### config.mk
export PLATFORM = ihp-sg13g2
export DESIGN_NAME = hazard_fwd_ctrl
export DESIGN_NICKNAME = d
export VERILOG_FILES = /design/src/rtl/hazard_fwd_ctrl.sv
export SDC_FILE = /design/constraint.sdc
export NUM_CORES = 1
export LEC_CHECK = 0
export BUFFER_PORTS_ARGS = -buffer_cell sg13g2_buf_2
export CORE_AREA = 18 18 81 84
export DETAILED_ROUTE_END_ITERATION = 8
export DIE_AREA = 0 0 99 102
export GPL_TIMING_DRIVEN = 0
export PLACE_DENSITY = 0.69
export SETUP_SLACK_MARGIN = 0.02
export SYNTH_ARGS = -nofsm -noshare
export SYNTH_HDL_FRONTEND = slang
export SYNTH_SLANG_ARGS = --single-unit
export TNS_END_PERCENT = 50
### constraint.sdc
create_clock -name clk -period 1.7 [get_ports clk]
set_input_delay 0.34 -clock clk [delete_from_list [all_inputs] [get_ports clk]]
set_output_delay 0.34 -clock clk [all_outputs]
set_load 0.01 [all_outputs]
### src/rtl/hazard_fwd_ctrl.sv
// Hazard, forwarding and flush control for an N-deep in-order RISC-V pipe.
// Tracks downstream destination registers in a shift-register scoreboard.
module hazard_fwd_ctrl #(
  parameter int REG_ADDR_W   = 5,
  parameter int DEPTH        = 2,
  parameter int LOAD_STAGE   = 2,
  parameter int FLUSH_CYCLES = 1,
  parameter int FW           = $clog2(DEPTH+1)
) (
  input  logic                  clk,
  input  logic                  rst,
  input  logic                  id_valid,
  input  logic [REG_ADDR_W-1:0] id_rs1,
  input  logic [REG_ADDR_W-1:0] id_rs2,
  input  logic                  id_rs1_valid,
  input  logic                  id_rs2_valid,
  input  logic [REG_ADDR_W-1:0] id_rd,
  input  logic                  id_reg_wr,
  input  logic                  id_is_load,
  input  logic                  br_taken,
  output logic [FW-1:0]         fwd_a,
  output logic [FW-1:0]         fwd_b,
  output logic                  stall,
  output logic                  flush,
  output logic [DEPTH-1:0]      stage_valid
);

  localparam int CW = 3;

  logic [DEPTH-1:0]                 vld_q, vld_d;
  logic [DEPTH-1:0]                 wr_q, wr_d;
  logic [DEPTH-1:0]                 ld_q, ld_d;
  logic [DEPTH-1:0][REG_ADDR_W-1:0] rd_q, rd_d;
  logic [CW-1:0]                    cnt_q, cnt_d;

  logic use_a, use_b;
  logic hz_a, hz_b;
  logic br_ok;
  logic bubble;

  assign use_a = id_valid & id_rs1_valid & (id_rs1 != '0);
  assign use_b = id_valid & id_rs2_valid & (id_rs2 != '0);

  // Walk oldest to youngest so the youngest match overwrites older ones.
  always_comb begin
    fwd_a = '0;
    fwd_b = '0;
    hz_a  = 1'b0;
    hz_b  = 1'b0;
    for (int k = DEPTH - 1; k >= 0; k--) begin
      if (use_a && vld_q[k] && wr_q[k] && rd_q[k] == id_rs1) begin
        fwd_a = FW'(k + 1);
        hz_a  = ld_q[k] && (k + 1 < LOAD_STAGE);
      end
      if (use_b && vld_q[k] && wr_q[k] && rd_q[k] == id_rs2) begin
        fwd_b = FW'(k + 1);
        hz_b  = ld_q[k] && (k + 1 < LOAD_STAGE);
      end
    end
  end

  assign br_ok       = br_taken & vld_q[0];
  assign flush       = br_ok | (cnt_q != '0);
  assign stall       = ~flush & (hz_a | hz_b);
  assign bubble      = flush | stall | ~id_valid;
  assign stage_valid = vld_q;

  always_comb begin
    vld_d = vld_q;
    wr_d  = wr_q;
    ld_d  = ld_q;
    rd_d  = rd_q;
    for (int k = DEPTH - 1; k >= 1; k--) begin
      vld_d[k] = vld_q[k-1];
      wr_d[k]  = wr_q[k-1];
      ld_d[k]  = ld_q[k-1];
      rd_d[k]  = rd_q[k-1];
    end
    if (bubble) begin
      vld_d[0] = 1'b0;
      wr_d[0]  = 1'b0;
      ld_d[0]  = 1'b0;
      rd_d[0]  = '0;
    end else begin
      vld_d[0] = 1'b1;
      wr_d[0]  = id_reg_wr & (id_rd != '0);
      ld_d[0]  = id_is_load;
      rd_d[0]  = id_rd;
    end
  end

  always_comb begin
    cnt_d = cnt_q;
    if (br_ok)
      cnt_d = CW'(FLUSH_CYCLES - 1);
    else if (cnt_q != '0)
      cnt_d = cnt_q - 1'b1;
  end

  always_ff @(posedge clk or negedge rst) begin
    if (!rst) begin
      vld_q <= '0;
      wr_q  <= '0;
      ld_q  <= '0;
      rd_q  <= '0;
      cnt_q <= '0;
    end else begin
      vld_q <= vld_d;
      wr_q  <= wr_d;
      ld_q  <= ld_d;
      rd_q  <= rd_d;
      cnt_q <= cnt_d;
    end
  end

endmodule

## Word-level counts from Yosys, hierarchy flattened

Index checks and enable logic that the tools add are counted.

- Bits in registers: 18
- Input bits: 23

- $add $sub $neg: 1
- Equal/unequal tests: 4
- Muxes and demuxes: 12
- Bitwise operators: 13
- Reduce and logical (&&, ||, !) cells: 17

Operators by type and width:

| cell | count |
|---|---|
| $eq A5 B5 Y1 | 4 |
| $reduce_bool A5 Y1 | 3 |
| $logic_and A1 B1 Y1 | 12 |
| $mux W2 | 4 |
| $and A1 B1 Y1 | 7 |
| $mux W3 | 2 |
| $mux W1 | 5 |
| $mux W5 | 1 |
| $or A1 B1 Y1 | 4 |
| $reduce_bool A3 Y1 | 1 |
| $sub A3 B1 Y3 const B | 1 |
| $not A1 Y1 | 2 |
| $reduce_bool A2 Y1 | 1 |

## Depth between registers and ports, before layout

Gate-level depths: netlist of run 1.

- Depth after elaboration: 11
- Gate-level depth with buffers: 7
- Mapped depth without buffers: 5

## Worst setup path after synthesis of run 1

OpenSTA, ideal clock, no wires.

- Path type: input to output
- From: input id_rs2[3]
- To: output stall
- Data arrival time: 1.073 ns
- Path slack: 0.287 ns
- Stages: 6
- Path buffers: 1
- Path through: xnor2_1 -> nand4_1 -> nor4_2 -> o21ai_1 -> buf_2 -> nor2_1

- Cells in the longest elaborated chain, start to end: 8
- Elaborated cells between the ends (all ways): 9
- Those cells by class: 1 x eq/ne; 1 x mux; 3 x bitwise; 4 x reduce/logical

RTL lines:

| item | line | RTL |
|---|---|---|
| start, declared | 14 | `input logic [REG_ADDR_W-1:0] id_rs2,` |
| $reduce_bool A5 Y1 | 42 | `assign use_b = id_valid & id_rs2_valid & (id_rs2 != '0);` |
| $and A1 B1 Y1 | 42 |  |
| $logic_and A1 B1 Y1 (2 in series) | 55 | `if (use_b && vld_q[k] && wr_q[k] && rd_q[k] == id_rs2) begin` |
| $logic_and A1 B1 Y1 (*) | 55 |  |
| $mux W1 (*) | 55 |  |
| $or A1 B1 Y1 (*) | 64 | `assign stall = ~flush & (hz_a \| hz_b);` |
| $and A1 B1 Y1 (*) | 64 |  |
| end, declared | 23 | `output logic stall,` |

Mark *: on every way between the ends. The rest lies on a longest branch, timed or not.

## Worst setup path after layout of run 1

- From: input id_rs2[4]
- To: output fwd_b[0]

- Cells in the longest elaborated chain, start to end: 6
- Elaborated cells between the ends (all ways): 7
- Those cells by class: 1 x eq/ne; 1 x mux; 1 x bitwise; 4 x reduce/logical

RTL lines:

| item | line | RTL |
|---|---|---|
| $reduce_bool A5 Y1 | 42 |  |
| $and A1 B1 Y1 | 42 |  |
| $logic_and A1 B1 Y1 (2 in series) | 55 |  |
| $logic_and A1 B1 Y1 (*) | 55 |  |
| $mux W2 (*) | 55 |  |
| end, declared | 22 | `output logic [FW-1:0] fwd_b,` |

Marks and branches as above.

==> results of run 1 <==
## layout make-up
| cell class | instances | area, um^2 | share of cell area |
|---|---|---|---|
| sequential | 18 | 889 | 0.412 |
| buffer | 3 | 25.4 | 0.0118 |
| inverter | 2 | 10.9 | 0.00505 |
| clock inverter | 2 | 10.9 | 0.00505 |
| multi-input combinational | 60 | 769 | 0.357 |
| timing repair buffer | 46 | 405 | 0.188 |
| clock buffer | 5 | 45.4 | 0.0210 |
## Yosys cell counts, drive strengths merged
cell / count
nand2b: 2
and3: 1
or4: 1
nand4: 5
and4: 6
buf: 3
a21oi: 1
o21ai: 2
nand2: 4
and2: 2
xnor2: 11
inv: 2
nor2b: 2
nor3: 4
xor2: 9
nor4: 8
nor2: 2
dfrbpq: 18
## metal layers
layer   track usage  share of wire  wire [um]
Metal2        0.149           0.60       2050
Metal3       0.0650           0.37       1270
Metal4      0.00376          0.031        106
Metal5            0              0          0
## report_power, final
part | internal (mW) | switching (mW)
clock | 0.0618 | 0.0874
sequential | 0.665 | 0.0359
combinational | 0.0932 | 0.0885
## worst max path at each step
stage | end | slack (ns) | cells past startpoint
finish | fwd_b[0] | 0.07 | 9
detailed placement | stall | -0.004 | 9
global route | stall | -0.04 | 8
floorplan | stall | 0.29 | 6
CTS | stall | 0.04 | 8
global placement | stall | 0.11 | 8
## cell usage in the layout, fill, tap and decap left out, drive strengths merged, types with 2 or more instances in the layout
cell type and instances:
and2 2, and4 6, buf 54, dfrbpq 18, inv 4, nand2 4
nand2b 2, nand4 5, nor2 2, nor2b 2, nor3 4, nor4 8
o21ai 2, xnor2 11, xor2 9
## logic make-up (layout without fill, tap and decap cells)
family	count (synthesis)	count (layout)	synth area share
xor+xnor	20	20	0.174
simple gates	37	37	0.260
compound gates	3	3	0.0163
buf+inv	5	58	0.0217
flops	18	18	0.528
## registers in the layout (all words and copies together) (netlist names)
| signal | flops |
|---|---|
| cnt_q | 3 |
| ld_q | 1 |
| rd_d | 5 |
| rd_q | 5 |
| stage_valid | 2 |
| wr_q | 2 |
## critical path: stages
cell and delay, ns:
buf_2 0.07, xnor2_1 0.09, nand4_1 0.18, nor4_2 0.20, buf_1 0.11, buf_1 0.07, buf_1 0.07, buf_2 0.07
buf_2 0.08
## repair_timing
action / CTS / global route
setup buffers: 10 / 3
gates resized for setup: 1 / 10
pin swaps: 3 / 6
hold buffers: 0 / 0
endpoints found under the setup margin: 1 / 3
endpoints found under the hold margin: 0 / 0
==> summary.md, run 1 <==
| Metric | Value |
|---|---|
| Status | `complete, no violations` |
| Power Density | `479 mW/mm^2` |
| I/O Buffers | `29` |
| Number of diodes | `0` |
| F_max | `0.615 GHz` |
| Clock buffer count from CTS | `5` |
| Detail Route Antenna Nets | `0` |
| Die ar. | `0.0101 mm^2` |
| Die height | `102 um` |
| Critical Path End Type | `primary output` |
| CP startpoint | `id_rs2[4]` |
| Leak pwr | `123 nW` |
| Maxcap violations | `0` |
| Yosys top cell area share | `0.528` |
| Initial Utilization | `0.416` |
| FF-to-FF setup slack | `0.56 ns` |
| Remaining DRCs | `0` |
| Yosys top cell by area | `dfrbpq_1` |
| Syn_nets | `106` |
| Seq/Total Area, Yosys | `0.528` |
| Placed Area | `0.00198 mm^2` |
| Nets@finish | `159` |
| Least-Margin Pin Slew | `0.212 ns` |
| Area delta synth->final | `29.1%` |
| Final setup fails | `0` |
| Vias in the first global route | `826` |
| Placed Cells | `118` |
| Util after Layout | `0.538` |
| # clock sinks | `18` |
| Final WS setup | `0.0746 ns` |
| Vias/cell | `5.59` |
| Hold Crit Depth | `0` |
| Via count | `760` |
| Mean Syn Cell Area | `20.1 um^2` |
| IO Count | `31` |
| Mapped Cells | `83` |
| Worst R2R Start | `rd_d[8]` |
| Largest net degree at the start of global routing | `9` |
| VDD IR max | `0.00494 V` |
| CTS tree | `done` |
| Crit start category | `input pin` |
| Starting DRT DRC Count | `50` |
| Overflow after GRT | `0` |
| CP arrival | `1.29 ns` |
| Register bit count reported by yosys | `18` |
| Crit path kind | `in2out` |
| Pre-CTS setup slack | `-0.00373 ns` |
| Total global-route track usage | `0.0520` |
| Worst-path clk slew | `0.05 ns` |
| Die X | `99 um` |
| Max-fanout violation count | `0` |
| First-pass GRT wire length | `5410 um` |
| Hold slack | `0.214 ns` |
| Count of cell types in the netlist | `20` |
| FF-to-FF path depth | `7` |
| Mapped Area | `0.00167 mm^2` |
| Worst Skew | `0.00472 ns` |
| Setup TNS | `0 ns` |
| Syn. warnings | `1` |
| Ratio of cells with drive above 1 in the final layout | `0.360` |
| Core footprint | `0.00401 mm^2` |
| Tap Count | `0` |
| R2R Path End | `rd_d[7]` |
| First-pass DRT Iterations | `4` |
| Skew-Pair Late Insertion Delay | `0.18 ns` |
| Hold endpoint | `wr_q[1]` |
| Worst slew margin | `0.915` |
| Tcrit/Tclk final | `0.956` |
| Critical-path maximum fanout | `3` |
| Hold WC Path Type | `reg2reg` |
| Data required, critical path | `1.36 ns` |
| Clk Tree Root Cell | `buf_2` |
| Synth area leaders | `dfrbpq_1, xnor2_1, xor2_1` |
| Design area | `0.00216 mm^2` |
| Minimum clock period | `1.63 ns` |
| Initial antenna violation count | `0` |
| Num rows | `17` |
| Final Max Tran Viols | `0` |
| Endpoints failing hold | `0` |
| Fin cells | `136` |
| DR WL/cell | `25.2 um` |
| Total power | `1.03 mW` |
| RSZ-0062 raised after global routing | `yes` |
| CTS max path bufs | `2` |
| Fill cells | `248` |
| CTS H-tree lvls | `2` |
| Overall routed net length | `3430 um` |
| Hold wc startpoint | `wr_q[0]` |
| Gpl congestion | `0.531` |
| HPWL after detailed placement | `2760 um` |
Note: power is estimated with default switching activity, not from simulation.
==> run 2: changes to the inputs <==
--- a/config.mk
+++ b/config.mk
@@ -7,6 +7,7 @@
 export LEC_CHECK = 0
 export BUFFER_PORTS_ARGS = -buffer_cell sg13g2_buf_2
 export CORE_AREA = 18 18 81 84
+export CTS_BUF_LIST = sg13g2_buf_4
 export DETAILED_ROUTE_END_ITERATION = 8
 export DIE_AREA = 0 0 99 102
 export GPL_TIMING_DRIVEN = 0
==> run 2 against run 1 <==
  * Cell area rose by 0.59%
  * Fmax rose by 0.69%
  * Core utilization rose by 0.32 points
==> summary.md, run 2 (synthesized netlist as in run 1, its figures left out) <==
| Metric | Value |
|---|---|
| Least-Margin Pin Slew | `0.211 ns` |
| First-pass DRT Iterations | `4` |
| CTS max path bufs | `2` |
| Final WS setup | `0.0858 ns` |
| Detail Route Antenna Nets | `0` |
| Net Switching | `0.216 mW` |
| Fin cells | `134` |
| I/O Buffers | `29` |
| Initial antenna violation count | `0` |
| Number of diodes | `0` |
| Sw frac | `0.199` |
| Hold WC Path Type | `reg2reg` |
| Setup TNS | `0 ns` |
| Pre-CTS setup slack | `-0.00373 ns` |
| CTS tree | `done` |
| Combinational fraction of design power | `0.165` |
| Maxcap violations | `0` |
| Endpoints failing hold | `0` |
| Crit start category | `input pin` |
| Ratio of cells with drive above 1 in the final layout | `0.366` |
| Critical-path maximum fanout | `3` |
| Die height | `102 um` |
| Clock buffer count from CTS | `5` |
| Total global-route track usage | `0.0516` |
| Tcrit/Tclk final | `0.950` |
| Die ar. | `0.0101 mm^2` |
| Skew-Pair Late Insertion Delay | `0.18 ns` |
| Overflow after GRT | `0` |
| RSZ-0062 raised after global routing | `yes` |
| Internal power | `0.870 mW` |
| Leak pwr | `123 nW` |
| Overall routed net length | `3430 um` |
| Minimum clock period | `1.61 ns` |
| Worst-path clk slew | `0.04 ns` |
| Critical Path End Type | `primary output` |
| F_max | `0.620 GHz` |
| Vias in the first global route | `828` |
| Crit-path cells | `buf_2, xnor2_1, nand4_1, nor4_2, buf_1, buf_1, buf_1, buf_2, buf_2` |
| # clock sinks | `18` |
| HPWL after detailed placement | `2760 um` |
| Most frequent cells in the layout | `buf_2, buf_1, dfrbpq_1` |
| Via count | `754` |
| Core footprint | `0.00401 mm^2` |
| Tap Count | `0` |
| Clock power frac | `0.187` |
| Starting DRT DRC Count | `46` |
| VDD IR max | `0.00494 V` |
| Hold wc startpoint | `wr_q[0]` |
| Num rows | `17` |
| Max-fanout violation count | `0` |
| Placed Area | `0.00198 mm^2` |
| CP arrival | `1.27 ns` |
| Final Max Tran Viols | `0` |
| Worst slew margin | `0.916` |
| Crit-path max cell delay | `0.20 ns` |
| Power Density | `501 mW/mm^2` |
| Worst R2R Start | `rd_d[9]` |
| Status | `complete, no violations` |
| Initial Utilization | `0.416` |
| Hold slack | `0.211 ns` |
| DR WL/cell | `25.6 um` |
| Area delta synth->final | `29.9%` |
| IO Count | `31` |
| Seq pwr share | `0.647` |
| Vias/cell | `5.63` |
| Largest net degree at the start of global routing | `9` |
| First-pass GRT wire length | `5400 um` |
| Worst Skew | `0.00438 ns` |
| CTS H-tree lvls | `2` |
| Slowest cell on crit path | `nor4_2` |
| Gpl congestion | `0.531` |
| Remaining DRCs | `0` |
| Design area | `0.00217 mm^2` |
| Data required, critical path | `1.36 ns` |
| Util after Layout | `0.541` |
| Final setup fails | `0` |
| Placed Cells | `118` |
| CP startpoint | `id_rs2[4]` |
| Total power | `1.09 mW` |
| Clk Tree Root Cell | `buf_4` |
| Crit path kind | `in2out` |
| Die X | `99 um` |
| Commonest non-fill, non-tap cell in the layout | `buf_2` |
| Nets@finish | `157` |
==> run 2: path summary, 6_finish.rpt <==
path                       endpoint  slack, ns  cells past startpoint
max                        fwd_b[0]       0.09                      9
min                         wr_q[1]       0.21                      0
max reg2reg                 rd_d[7]       0.56                      7
min reg2reg                 wr_q[1]       0.21                      0
max in group asynchronous   rd_d[6]       0.95                      3
min in group asynchronous   rd_q[9]       0.47                      2
==> run 2: power by group through the flow <==
stage,logic [mW],registers [mW],clock network [mW]
2_1_floorplan,0.103,0.697,0
3_3_place_gp,0.160,0.704,0
3_5_place_dp,0.173,0.706,0
4_1_cts,0.178,0.700,0.207
5_1_grt,0.200,0.708,0.224
6_report,0.180,0.703,0.204
==> run 2: layer usage <==
metal / up-vias / wire, um / GRT usage
Metal1: 413 / - / -
Metal4: 0 / 49 / 0.00235
Metal3: 6 / 1320 / 0.0650
Metal2: 335 / 2060 / 0.148
Metal5: - / 0 / 0
==> run 2: what timing repair did <==
item / CTS / global route
gates resized for setup: 1 / 10
pin swaps: 3 / 4
hold buffers: 0 / 0
setup buffers: 10 / 1
setup endpoints to repair: 1 / 3
==> run 2: worst max-delay path, delay by kind of cell <==
kind	cells	cell delay (ns)
xor+xnor	1	0.09
simple gates	2	0.39
buf+inv	6	0.46
==> run 2: area by class of cell <==
type                       instances  area [um^2]
fill                             244         1840
sequential                        18          889
multi-input combinational         60          769
timing repair buffer              44          390
clock buffer                       5         72.6
buffer                             3         25.4
clock inverter                     2         10.9
inverter                           2         10.9
==> run 3: changes to the inputs <==
--- a/config.mk
+++ b/config.mk
@@ -5,13 +5,14 @@
 export SDC_FILE = /design/constraint.sdc
 export NUM_CORES = 1
 export LEC_CHECK = 0
+export ABC_AREA = 1
 export BUFFER_PORTS_ARGS = -buffer_cell sg13g2_buf_2
 export CORE_AREA = 18 18 81 84
 export CTS_BUF_LIST = sg13g2_buf_4
 export DETAILED_ROUTE_END_ITERATION = 8
 export DIE_AREA = 0 0 99 102
 export GPL_TIMING_DRIVEN = 0
-export PLACE_DENSITY = 0.69
+export PLACE_DENSITY = 0.77
 export SETUP_SLACK_MARGIN = 0.02
 export SYNTH_ARGS = -nofsm -noshare
 export SYNTH_HDL_FRONTEND = slang
==> run 3 against run 2 <==
  * Critical endpoint is now fwd_a[1]
  * Die area unchanged
  * Clock skew about the same
  * Sequential share of layout area down 3.1 points
  * Combinational power up 34%
  * Critical path type unchanged
  * Highest routed layer unchanged
  * First-iteration DRC count up 83%
==> summary.md, run 3 <==
| Metric | Value |
|---|---|
| Crit start category | `input pin` |
| Overflow after GRT | `0` |
| Area delta synth->final | `18.9%` |
| Maxcap violations | `0` |
| Hold Crit Depth | `0` |
| Least-Margin Pin Slew | `0.216 ns` |
| Largest net degree at the start of global routing | `9` |
| Fill cells | `239` |
| FF-to-FF setup slack | `0.73 ns` |
| Hold wc startpoint | `wr_q[0]` |
| GRT busiest layer | `Metal2` |
| Yosys top cell by area | `dfrbpq_1` |
| Setup TNS | `0 ns` |
| Top cells by instance count after synthesis | `inv_1, dfrbpq_1, nand2_1` |
| Placed Area | `0.00224 mm^2` |
| Die ar. | `0.0101 mm^2` |
| Die X | `99 um` |
| Clk Tree Root Cell | `buf_4` |
| Worst Skew | `0.00439 ns` |
| R2R Path End | `wr_q[0]` |
| Gpl congestion | `0.509` |
| Final Max Tran Viols | `0` |
| Mean Syn Cell Area | `14.6 um^2` |
| Commonest non-fill, non-tap cell in the layout | `buf_2` |
| Number of diodes | `0` |
| Metal3 GRT Util | `0.0691` |
| Critical Path End Type | `primary output` |
| Hold endpoint | `wr_q[1]` |
| Vias in the first global route | `954` |
| CP arrival | `1.13 ns` |
| Syn_nets | `157` |
| IO Count | `31` |
| CTS max path bufs | `2` |
| Metal4 Usage GRT | `0` |
| Clock buffer count from CTS | `5` |
| Power Density | `511 mW/mm^2` |
| Endpoints failing hold | `0` |
| Crit path kind | `in2out` |
| First-pass GRT wire length | `6120 um` |
| Die height | `102 um` |
| Worst slew margin | `0.914` |
| Total global-route track usage | `0.0558` |
| Hold WC Path Type | `reg2reg` |
| Tap Count | `0` |
| Core footprint | `0.00401 mm^2` |
| HPWL after detailed placement | `3120 um` |
| Synth area leaders | `dfrbpq_1, xnor2_1, nand2_1` |
| # clock sinks | `18` |
| FF/Latch Area | `882 um^2` |
| Syn. warnings | `1` |
| Max-fanout violation count | `0` |
| GR Util Metal2 | `0.164` |
| F_max | `0.682 GHz` |
| Initial Utilization | `0.488` |
| Data required, critical path | `1.36 ns` |
| Count leader, synth | `inv_1` |
| DR WL/cell | `21.4 um` |
| Yosys top cell area share | `0.451` |
| Worst R2R Start | `stage_valid[0]` |
| CTS H-tree lvls | `2` |
| Multi-input gate area | `942 um^2` |
| Overall routed net length | `3710 um` |
| Post-CTS Setup Inserts | `0` |
| RSZ-0062 raised after global routing | `no` |
| FF-to-FF path depth | `9` |
| First-pass DRT Iterations | `4` |
| Tcrit/Tclk final | `0.863` |
| Starting DRT DRC Count | `84` |
| Mapped Cells | `134` |
| Initial antenna violation count | `0` |
| Seq/Total Area, Yosys | `0.451` |
| Most frequent cells in the layout | `buf_2, inv_1, nand2_1, dfrbpq_1, xnor2_1` |
| # hold bufs at CTS | `0` |
| I/O Buffers | `30` |
| Vias/cell | `5.52` |
| Worst-path clk slew | `0.04 ns` |
| Minimum clock period | `1.47 ns` |
| Critical-path maximum fanout | `4` |
| Final setup fails | `0` |
| Detail Route Antenna Nets | `0` |
| Nets@finish | `196` |
| Remaining DRCs | `0` |
| Count of cell types in the netlist | `21` |
| Via count | `955` |
| Skew-Pair Late Insertion Delay | `0.18 ns` |
| VDD IR max | `0.00481 V` |
| Leak pwr | `114 nW` |
| CTS tree | `done` |
| Mapped Area | `0.00196 mm^2` |
| Status | `complete, no violations` |
| Design area | `0.00233 mm^2` |
| Ys flop type | `dfrbpq_1` |
| Register bit count reported by yosys | `18` |
| Ratio of cells with drive above 1 in the final layout | `0.254` |
| Gates resized, CTS repair | `0` |
| Num rows | `17` |
==> run 3: cell types whose count changed in the layout (fill, tap and decap cells not counted), sizes merged, moves of 2 or more <==
cell    before  now
nand2b       2    4
nor4         8    1
and2         2    0
nor2         2    9
nor2b        2    9
nor3         4   10
nand4        5    1
a22oi        0    3
and4         6    0
inv          4   25
nand3        0    7
nand2        4   22
buf         52   38
==> run 3: area by class of cell <==
| class | instances | area share |
|---|---|---|
| plain buffers | 1 | 0.00312 |
| clock buffers | 5 | 0.0312 |
| clock inverters | 2 | 0.00468 |
| inverters | 23 | 0.0538 |
| multi-input cells | 92 | 0.405 |
| flip-flops and latches | 18 | 0.379 |
| repair buffers | 32 | 0.123 |
==> run 3: worst max-delay path by stage <==
stage	from	end	slack (ns)	cells past startpoint
floorplan	id_rs1[4]	stall	0.52	7
global placement	id_rs1[0]	fwd_a[1]	0.23	6
detailed placement	id_rs1[0]	fwd_a[1]	0.22	6
CTS	id_rs1[0]	fwd_a[1]	0.21	6
global route	stage_valid[0]	stall	0.08	9
finish	id_rs1[0]	fwd_a[1]	0.23	6
==> run 3: logic make-up after synthesis <==
kind of cell,after synthesis,share of synthesized area
and+or+nand+nor,65,0.301
xor gates and xnor gates,18,0.134
AOI/OAI and AO/OA,9,0.0473
buffers and inverters,24,0.0677
DFF,18,0.451
==> run 3: per-stage QoR <==
stage | setup slack [ns] | cells | hold slack [ns] | total power [mW] | utilization
final | 0.233 | 173 | 0.203 | 1.19 | 0.580
after global routing | 0.0847 | 173 | 0.212 | 1.25 | 0.580
after CTS | 0.209 | 173 | 0.202 | 1.19 | 0.580
after detailed placement | 0.217 | 166 | 0.197 | 0.991 | 0.559
after global placement | 0.228 | 164 | 0.196 | 0.975 | 0.556
after floorplan | 0.519 | 134 | 0.193 | 0.894 | -
==> run 3: where the power goes <==
group	internal (mW)	total (mW)	switching (mW)
registers	0.698	0.744	0.0465
logic	0.111	0.242	0.131
clock network	0.111	0.202	0.0909
total	0.920	1.19	0.268
==> run 3: layer usage <==
| metal | routed length, um | share of wire |
|---|---|---|
| Metal2 | 2130 | 0.57 |
| Metal3 | 1420 | 0.38 |
| Metal4 | 166 | 0.045 |
| Metal5 | 0 | 0 |
==> run 3: critical path: stages <==
cell and delay, ns:
buf_2 0.08, xor2_1 0.11, nor4_1 0.20, nand4_1 0.17
nor3_1 0.12, buf_2 0.11
